==> src/rtl/bcd_to_binary_seq.sv <==
// bcd_to_binary_seq
//   Sequential three-digit BCD to 8-bit binary converter. It uses reverse
//   double-dabble: on each cycle the {bcd,work} register is shifted right by
//   one, and every BCD nibble that ends up >= 8 is reduced by 3. The block
//   converts the switch value (HUNDREDS/TENS/ONES) into the binary value that
//   the counter/adder datapath uses.
//
// Ports
//   CLOCK_50  in   system clock, rising edge
//   RESET_N   in   asynchronous active-low reset
//   start     in   conversion request, sampled only in IDLE
//   HUNDREDS  in   [1:0] hundreds digit (0..2 legal)
//   TENS      in   [3:0] tens digit (0..9 legal)
//   ONES      in   [3:0] ones digit (0..9 legal)
//   BIN       out  [7:0] registered result, held between conversions
//   busy      out  high while shifting
//   done      out  one-cycle pulse, BIN/err valid while high
//   err       out  registered, 1 if the last request was invalid
//
// state  | meaning
// S_IDLE | waiting for start; inputs captured and checked on the start edge
// S_SHIFT| one shift+correct per cycle, N_SHIFT cycles; an invalid request
//        | spends exactly one cycle here (busy low) before reporting
// S_DONE | single-cycle result state, done high
module bcd_to_binary_seq #(
  parameter int N_SHIFT = 8
) (
  input  logic               CLOCK_50,
  input  logic               RESET_N,
  input  logic               start,
  input  logic [1:0]         HUNDREDS,
  input  logic [3:0]         TENS,
  input  logic [3:0]         ONES,
  output logic [N_SHIFT-1:0] BIN,
  output logic               busy,
  output logic               done,
  output logic               err
);

  localparam int CNT_W = (N_SHIFT > 1) ? $clog2(N_SHIFT) : 1;
  localparam int SR_W  = 10 + N_SHIFT;
  localparam logic [CNT_W-1:0] CNT_LAST = CNT_W'(N_SHIFT - 1);

  typedef enum logic [1:0] {
    S_IDLE,
    S_SHIFT,
    S_DONE
  } state_t;

  state_t           state;
  logic [SR_W-1:0]  sr;        // {hundreds[1:0], tens[3:0], ones[3:0], work}
  logic [CNT_W-1:0] cnt;
  logic             err_pend;

  logic [SR_W-1:0]  sr_next;
  logic [9:0]       dec_val;
  logic             in_invalid;

  // Shift right, then correct tens and ones nibbles. The hundreds field only
  // ever feeds bits into the tens nibble and is never corrected itself.
  always_comb begin
    sr_next = {1'b0, sr[SR_W-1:1]};
    if (sr_next[N_SHIFT+7:N_SHIFT+4] >= 4'd8)
      sr_next[N_SHIFT+7:N_SHIFT+4] = sr_next[N_SHIFT+7:N_SHIFT+4] - 4'd3;
    if (sr_next[N_SHIFT+3:N_SHIFT] >= 4'd8)
      sr_next[N_SHIFT+3:N_SHIFT] = sr_next[N_SHIFT+3:N_SHIFT] - 4'd3;
  end

  // Max decimal with out-of-range digits is 3*100+15*10+15 = 465, fits 10 bits.
  always_comb begin
    dec_val    = 10'(HUNDREDS) * 10'd100 + 10'(TENS) * 10'd10 + 10'(ONES);
    in_invalid = (TENS > 4'd9) || (ONES > 4'd9) || (HUNDREDS == 2'd3) ||
                 (dec_val > 10'd255);
  end

  always_ff @(posedge CLOCK_50 or negedge RESET_N) begin
    if (!RESET_N) begin
      state    <= S_IDLE;
      sr       <= '0;
      cnt      <= '0;
      err_pend <= 1'b0;
      BIN      <= '0;
      busy     <= 1'b0;
      done     <= 1'b0;
      err      <= 1'b0;
    end else begin
      case (state)
        S_IDLE: begin
          done <= 1'b0;
          busy <= 1'b0;
          if (start) begin
            sr       <= {HUNDREDS, TENS, ONES, {N_SHIFT{1'b0}}};
            cnt      <= '0;
            state    <= S_SHIFT;
            err_pend <= in_invalid;
            busy     <= !in_invalid;
          end
        end

        S_SHIFT: begin
          if (err_pend) begin
            // Invalid request: report on the next edge without shifting.
            err_pend <= 1'b0;
            state    <= S_DONE;
            done     <= 1'b1;
            err      <= 1'b1;
            BIN      <= '0;
          end else begin
            sr  <= sr_next;
            cnt <= cnt + 1'b1;
            if (cnt == CNT_LAST) begin
              state <= S_DONE;
              busy  <= 1'b0;
              done  <= 1'b1;
              err   <= 1'b0;
              BIN   <= sr_next[N_SHIFT-1:0];
            end
          end
        end

        S_DONE: begin
          done  <= 1'b0;
          state <= S_IDLE;
        end

        default: begin
          state <= S_IDLE;
          busy  <= 1'b0;
          done  <= 1'b0;
        end
      endcase
    end
  end

endmodule
==> config.mk <==
export PLATFORM = ihp-sg13g2
export DESIGN_NAME = bcd_to_binary_seq
export DESIGN_NICKNAME = d
export VERILOG_FILES = /design/src/rtl/bcd_to_binary_seq.sv
export SDC_FILE = /design/constraint.sdc
export NUM_CORES = 1
export LEC_CHECK = 0
export ABC_AREA = 1
export BUFFER_PORTS_ARGS = -buffer_cell sg13g2_buf_2
export CELL_PAD_IN_SITES_DETAIL_PLACEMENT = 0
export CELL_PAD_IN_SITES_GLOBAL_PLACEMENT = 1
export CORE_ASPECT_RATIO = 0.9
export CORE_MARGIN = 18
export CORE_UTILIZATION = 49
export CTS_CLUSTER_DIAMETER = 30
export DETAILED_ROUTE_END_ITERATION = 10
export PLACE_DENSITY_LB_ADDON = 0.1
export SKIP_LAST_GASP = 1
export SLEW_MARGIN = 15
export SYNTH_ARGS = -nofsm -noshare
export SYNTH_HDL_FRONTEND = slang
export SYNTH_SLANG_ARGS = --single-unit
==> constraint.sdc <==
create_clock -name CLOCK_50 -period 2.05 [get_ports CLOCK_50]
set_clock_uncertainty 0.15 [all_clocks]
set_input_delay 0.5125 -clock CLOCK_50 [delete_from_list [all_inputs] [get_ports CLOCK_50]]
set_output_delay 0.5125 -clock CLOCK_50 [all_outputs]
set_load 0.005 [all_outputs]
**Word level (Yosys, flattened, before mapping)**

Index checks and enable logic that the tools add are counted.

- Register bits after elaboration: 35
- Input port bits: 13
- Output and inout port bits: 11
- Word-level logic and storage cells: 65

- Add/sub/neg operators: 5
- Multipliers: 2
- Magnitude comparators: 5
- Equality and inequality tests: 8
- Muxes and demuxes: 24
- Bitwise operators: 1
- Reduce and logical (&&, ||, !) cells: 12

Operator list:

| cell | number |
|---|---|
| 18-bit 2-to-1 mux | 2 |
| 18-bit one-hot mux with 2 select lines | 1 |
| 8-bit 2-to-1 mux | 2 |
| 10-bit by 4-bit adder with 10-bit output | 1 |
| 9-bit by 8-bit adder with 10-bit output | 1 |
| 10-bit by 8-bit greater-than comparator with 1-bit output, second input constant | 1 |
| 4-bit greater-or-equal comparator, second input constant | 2 |
| 4-bit greater-than comparator, second input constant | 2 |
| 1-bit 2-to-1 mux | 8 |
| 4-bit 2-to-1 mux | 2 |
| 4-bit by 2-bit subtractor with 4-bit output, second input constant | 2 |
| 2-bit by 5-bit multiplier with 7-bit output, second input constant | 1 |
| 4-bit by 3-bit multiplier with 7-bit output, second input constant | 1 |
| 2-bit 2-to-1 mux | 3 |
| 3-bit 2-to-1 mux | 2 |
| 2-bit != test, second input constant | 3 |
| 3-bit one-hot mux with 2 select lines | 1 |
| 2-bit AND reduction | 3 |
| 3-bit AND reduction | 2 |
| 2-bit equality test, second input constant | 2 |
| 2-bit one-hot mux with 2 select lines | 1 |
| 2-bit nonzero test | 2 |
| 3-bit by 1-bit adder with 3-bit output, second input constant | 1 |
| 3-bit equality test, second input constant | 1 |
| other kinds (8) | 10 |

**Logic depth before layout (Yosys ltp)**

Gate-level depths: netlist of run 1.

- Depth in word-level cells: 8
- Depth in mapped cells: 14
- Mapped depth without buffers: 14

**Least setup slack after synthesis of run 1**

Ideal clock, no wire load.

- Kind: input port to flip-flop
- From: input TENS[2]
- To: register err_pend
- Library setup time: 0.119 ns
- Arrival time: 1.170 ns
- Data required time: 1.781 ns
- Setup slack: 0.611 ns
- Stages on the path: 14
- Path buffers: 1
- Cells stage by stage: buf_8 -> nand2_2 -> inv_2 -> nand3_1 -> nand2_1 -> nor2_1 -> nor2_2 -> nand2_1 -> nand2_1 -> nand2_2 -> nand2_2 -> nand2_2 -> nand2_1 -> nand2_1

- Cells in the longest elaborated chain, start to end: 7
- Elaborated cells between the ends (all ways): 10
- Those cells by class: add/sub (2); mul (1); order compare (2); mux (2); reduce/logical (3)

Ends and longest elaborated chain:

| what | line | RTL |
|---|---|---|
| from (decl) | 32 | `input logic [3:0] TENS,` |
| 4-bit by 3-bit multiplier with 7-bit output | 71 | `dec_val = 10'(HUNDREDS) * 10'd100 + 10'(TENS) * 10'd10 + 10'(ONES);` |
| 9-bit by 8-bit adder with 10-bit output | 71 |  |
| 10-bit by 4-bit adder with 10-bit output | 71 |  |
| 10-bit by 8-bit greater-than comparator with 1-bit output | 73 | `(dec_val > 10'd255);` |
| 1-bit logical OR * | 72 | `in_invalid = (TENS > 4'd9) \|\| (ONES > 4'd9) \|\| (HUNDREDS == 2'd3) \|\|` |
| 1-bit 2-to-1 mux * | 91 | `if (start) begin` |
| 1-bit one-hot mux with 2 select lines * | 87 | `case (state)` |
| to (signal assigned) | 95 | `err_pend <= in_invalid;` |
| to (decl) | 53 | `logic err_pend;` |

Every way passes the cells marked *; elsewhere a longest branch is shown, timed or not. The select of a mux whose other input is x is not followed.
A chain may end at the register's enable or synchronous reset.

**Final worst setup path of run 1**

- From: input TENS[2]
- To: register busy

- Cells in the longest elaborated chain, start to end: 8
- Elaborated cells between the ends (all ways): 11
- Those cells by class: add/sub (2); mul (1); order compare (2); mux (2); reduce/logical (4)

Ends and longest elaborated chain:

| what | line | RTL |
|---|---|---|
| 4-bit by 3-bit multiplier with 7-bit output | 71 |  |
| 9-bit by 8-bit adder with 10-bit output | 71 |  |
| 10-bit by 4-bit adder with 10-bit output | 71 |  |
| 10-bit by 8-bit greater-than comparator with 1-bit output | 73 |  |
| 1-bit logical OR * | 72 |  |
| 1-bit zero test * | 96 | `busy <= !in_invalid;` |
| 1-bit 2-to-1 mux * | 91 |  |
| 1-bit one-hot mux with 3 select lines * | 87 |  |
| to (signal assigned) | 96 |  |
| to (decl) | 35 | `output logic busy,` |

Every way passes the cells marked *; elsewhere a longest branch is shown, timed or not.

==> results of run 1 <==
state kept, by name, summed over array words and instances (netlist names):
| register | cells |
|---|---|
| BIN | 8 |
| busy | 1 |
| cnt | 3 |
| done | 1 |
| err | 1 |
| err_pend | 1 |
| sr | 17 |
| state | 2 |
how the worst max path moves through the flow:
| stage | start | end | slack (ps) | cells past startpoint |
|---|---|---|---|---|
| after detailed placement | TENS[2] | busy | 430 | 13 |
| after floorplan | TENS[2] | err_pend | 610 | 14 |
| after global placement | TENS[2] | busy | 430 | 13 |
| final | TENS[2] | busy | 660 | 13 |
| after CTS | TENS[2] | busy | 670 | 13 |
| after global routing | TENS[2] | busy | 570 | 13 |
critical path, stage by stage:
cell     delay (ps)
buf_2           120
nand2_2          80
inv_2            40
nand3_1         110
nand2_1          80
nor2_1           50
nor2_2           40
nand2_1          50
nand2_1          50
nand2_2          50
nand2_2          40
nand3_1          80
nand2_1          40
routing by layer:
metal   global-route usage  vias to the layer above  share of wire
Metal2               0.130                      685           0.52
Metal4                   0                        0         0.0050
Metal3              0.0985                       10           0.48
Metal5                   0                        -              0
Metal1                   -                      866              -
layout make-up:
class,count,area (µm²)
clock inverter,6,32.7
multi-input combinational,159,1440
timing repair buffer,34,290
inverter,36,212
clock buffer,9,131
sequential,34,1670
fill,398,2830
power breakdown:
part / switching [mW] / internal [mW]
logic: 0.416 / 0.211
registers: 0.0815 / 1.21
clock network: 0.155 / 0.169
total: 0.652 / 1.59
stage by stage:
stage	cell area, µm²	worst slack [ps]	cells
CTS	3770	667	278
global placement	3610	429	263
detailed placement	3610	433	263
global route	3770	574	278
finish	3770	659	278
floorplan	3410	611	235
placed cells by master (no fill, tap or decap), types with 4 or more instances in the layout:
master,synthesis,routed
buf_4,2,9
buf_2,1,24
dfrbpq_1,34,34
nand2_1,46,46
inv_2,6,6
buf_1,1,10
nor2_2,4,4
nor3_1,7,7
nand2b_1,4,4
nand2_2,7,7
nor2_1,14,14
xnor2_1,5,5
a21o_1,8,8
nand3_1,10,10
inv_1,29,35
o21ai_1,30,30
a21oi_1,13,13
a22oi_1,4,4
cells by family after synthesis:
group / Yosys count
flip-flops: 34
buffers and inverters: 42
XOR/XNOR: 7
AND/OR/NAND/NOR: 95
AO/OA/AOI/OAI: 57
==> flow_metrics.tcl, run 1 <==
set metrics [dict create \
    synth_warnings 1 \
    p_leak_nw 189 \
    synth-simple-area-share 0.227 \
    finalMaxSlewViolations 0 \
    root_buffer "buf_4" \
    outcome "complete, no violations" \
    crit_path_end_kind "flop" \
    areaGrowthSynthToFinish_pct 10.6 \
    ant_nets 0 \
    path_clk_slew_ps 40 \
    port_buffers 23 \
    max_freq_mhz 719 \
    ctsResizeCount 0 \
    finalSetupTns_ps 0 \
    ys.flop_type "dfrbpq_1" \
    min_from "BIN[0]" \
    grt.overflow.total 0 \
    fin_total_pwr_mw 2.24 \
    yosysTopAreaCell "dfrbpq_1" \
    synth_area_um2 3410 \
    critPathLaunchType "input pin" \
    drtPass1Iterations 4 \
    grt_max_degree 9 \
    clk_path_buf_depth 2 \
    hold_path_depth 2 \
    timing.rr.start "state[0]" \
    muxShareOfSynthArea 0 \
    whs_ps 146 \
    timing.rr.end "BIN[7]" \
    dp_hpwl_um 4210 \
    setup_viol 0 \
    crit_fanout 8 \
    vdd_drop_max_v 0.00674 \
    period_share 0.678 \
    tightest_slew_ps 229 \
    netlist_top_cells_count "46 x nand2_1, 34 x dfrbpq_1, 30 x o21ai_1, 29 x inv_1, 14 x nor2_1" \
    min_path_type "reg2reg" \
    wl_um 5370 \
    gp_congestion 0.454 \
    postCtsHoldBufs 0 \
    synth-compound-area-share 0.165 \
    drv_fanout 0 \
    antenna_cells 0 \
    reg2reg_slack_ps 700 \
    yosysUniqueCellTypes 24 \
    route.metal3.wl_um 2560 \
    cts_buffers 9 \
    die_area_um2 14300 \
    floorplan.initialDensity 0.516 \
    cts_max_level 3 \
    cts_tree "done" \
    p_per_area_nw_per_um2 595 \
    clock_latency_ps 220 \
    fin_nets 287 \
    drt_iter0_markers 55 \
    vias_per_cell 5.62 \
    yosys-top-cells-area "dfrbpq_1 49%, nand2_1 9.8%, o21ai_1 8.0%, inv_1 4.6%, a21oi_1 3.5%" \
    synth_seq_cells 34 \
    metal4_length_um 27 \
    syn-instance-count 235 \
    taps 0 \
    grt_pass1_wl_um 8810 \
    required_ps 2010 \
    vias 1561 \
    max_cap_violations 0 \
    crit_arrival_ps 1350 \
    rsz0062_at_grt "false" \
    max-slew-margin-rel 0.909 \
    hold_end "BIN[0]" \
    fp.dieW_um 124 \
    io_pins 24 \
    yosysMostFrequentCell "nand2_1" \
    synth_nets 248 \
    synth_comb_area_leader "simple AND/OR/NAND/NOR gates" \
    grt_antenna_before_repair 0 \
    synth_xor_xnor_area_share 0.0298 \
    syn_area_per_cell_um2 14.5 \
    critical_path_class "in2reg" \
    grt_pass1_vias 1627 \
    drive_gt1_frac 0.183 \
    coreArea_um2 6600 \
    cts_setup_buffers 0 \
    clock_sinks 34 \
    fp.dieH_um 115 \
    num_rows 20 \
    final_hold_viol_count 0 \
    drc 0 \
    utilization 0.571 \
    min_period_ps 1390 \
    synth_top_area_share 0.489 \
    metal2_length_um 2780 \
    wl_per_cell_um 19.3 \
    rr_worst_depth 8 \
    ys_seq_area_frac 0.489 \
    grt_usage 0.0560 \
]
(Power assumes the default switching activity.)
==> inputs of run 2 (changes only) <==
- CORE_UTILIZATION: 49 -> 45
- clock period: 2.05 -> 1.3 ns (I/O delays scaled with it)
==> run 2 against run 1 <==
  * Die area is 6.2% higher
  * Register-to-register slack lost 580 ps
  * Global-route usage is 0.27 points higher
  * Wire length up 6.9%
  * Core utilization down 1.5 points
  * Critical path type is now reg2reg
  * Via count is 4.6% higher
  * Largest cell class unchanged
  * Sequential power is 58% higher
==> flow_metrics.tcl, run 2 (same netlist as run 1, synthesis figures left out) <==
set metrics [dict create \
    fp.dieW_um 128 \
    clock_latency_ps 230 \
    rsz0062_at_grt "false" \
    vias_per_cell 5.34 \
    crit_top_cell "nor2_2" \
    p_per_area_nw_per_um2 921 \
    multiInputGateArea_um2 1440 \
    regArea_um2 1670 \
    dp_hpwl_um 4480 \
    drv_fanout 0 \
    coreArea_um2 7240 \
    port_buffers 23 \
    grt.overflow.total 0 \
    crit_arrival_ps 1130 \
    path_cells "inv_2, nor2_2, inv_4, nor2_2, nor2_2, buf_4, nor2_1, nor2_1, a21oi_1" \
    critPathLaunchType "flop" \
    grt_max_degree 9 \
    gp_congestion 0.454 \
    timing.rr.start "state[0]" \
    crit_path_end_kind "flop" \
    required_ps 1250 \
    rr_worst_depth 9 \
    place_area_um2 3850 \
    outcome "complete, no violations" \
    vias 1633 \
    reg2reg_slack_ps 120 \
    path_clk_slew_ps 40 \
    clk_path_buf_depth 2 \
    cp_slowest_cell "dfrbpq_1" \
    grt_pass1_wl_um 9800 \
    grt_usage 0.0587 \
    period_share 0.906 \
    hold_end "sr[7]" \
    final_cell_mix "46 x nand2_1, 35 x inv_1, 34 x dfrbpq_1" \
    min_from "sr[7]" \
    hold_path_depth 2 \
    grt_antenna_before_repair 0 \
    utilization 0.556 \
    grt_pass1_vias 1748 \
    fp.dieH_um 119 \
    num_rows 21 \
    max_cap_violations 0 \
    min_period_ps 1180 \
    p_leak_nw 216 \
    areaGrowthSynthToFinish_pct 18.1 \
    root_buffer "buf_4" \
    whs_ps 142 \
    final_common_cell "nand2_1" \
    vdd_drop_max_v 0.00752 \
    finalMaxSlewViolations 0 \
    setup_viol 0 \
    max_freq_mhz 849 \
    min_path_type "reg2reg" \
    tightest_slew_ps 212 \
    critical_path_class "reg2reg" \
    final_hold_viol_count 0 \
    fin_nets 315 \
    drc 0 \
    drive_gt1_frac 0.190 \
    die_area_um2 15100 \
    ant_nets 0 \
    cts_buffers 9 \
    largest_register_ffs 17 \
    regMostFlops "sr" \
    antenna_cells 0 \
    cts_max_level 3 \
    fillerInstances 438 \
    floorplan.initialDensity 0.471 \
    io_pins 24 \
    drtPass1Iterations 4 \
    final_area_um2 4030 \
    post-place-ws_ps -105 \
    top_regs "sr (17), BIN (8), cnt (3)" \
    taps 0 \
    cts_tree "done" \
    wl_um 5740 \
    cpPeakStageDelay_ps 200 \
    postCtsHoldBufs 0 \
    fin_ws_ps 123 \
    drt_iter0_markers 39 \
    wl_per_cell_um 18.8 \
    crit_fanout 8 \
    max-slew-margin-rel 0.915 \
    clock_sinks 34 \
    timing.rr.end "cnt[1]" \
]
## run 2: worst max-delay path, delay by kind of cell, from the launching register on
family,cells,cell delay [ps]
buffers and inverters,3,210
AND/OR/NAND/NOR,5,430
AO/OA/AOI/OAI,1,70
flip-flops,1,200
## run 2: per-layer routing
metal | routed length, µm | part of all wire | global-route usage
Metal3 | 2730 | 0.47 | 0.107
Metal5 | 0 | 0 | 0
Metal4 | 46 | 0.0080 | 0.000313
Metal2 | 2970 | 0.52 | 0.129
## run 2: layout make-up
type / instances / area share
clock buffers: 9 / 0.0324
clock inverters: 6 / 0.00811
inverters: 36 / 0.0527
multi-input cells: 159 / 0.357
flip-flops and latches: 34 / 0.414
repair buffers: 62 / 0.136
## run 2: timing repair
action                                  in CTS  in global routing
endpoints found under the setup margin       0                  8
resized for setup                            0                  2
setup buffers                                0                  1
## run 2: stage by stage
step / instances / TNS [ps] / total power [mW]
2_1_floorplan: 235 / 0 / 2.77
3_3_place_gp: 290 / -178 / 3.18
3_5_place_dp: 290 / -206 / 3.19
4_1_cts: 305 / 0 / 3.72
5_1_grt: 306 / 0 / 3.98
6_report: 306 / 0 / 3.71
## run 2: worst max-delay path by stage
stage                     endpoint  startpoint  depth (start not counted)
after CTS                   BIN[6]    state[0]                          8
final                       cnt[1]    state[0]                          9
after detailed placement  err_pend     TENS[3]                         14
after global placement    err_pend     TENS[2]                         14
after floorplan           err_pend     TENS[2]                         14
after global routing        BIN[6]    state[0]                          8
## run 2: where the power goes
part           internal (mW)  switching [mW]
logic                  0.459           0.680
clock network          0.267           0.258
registers               1.91           0.130
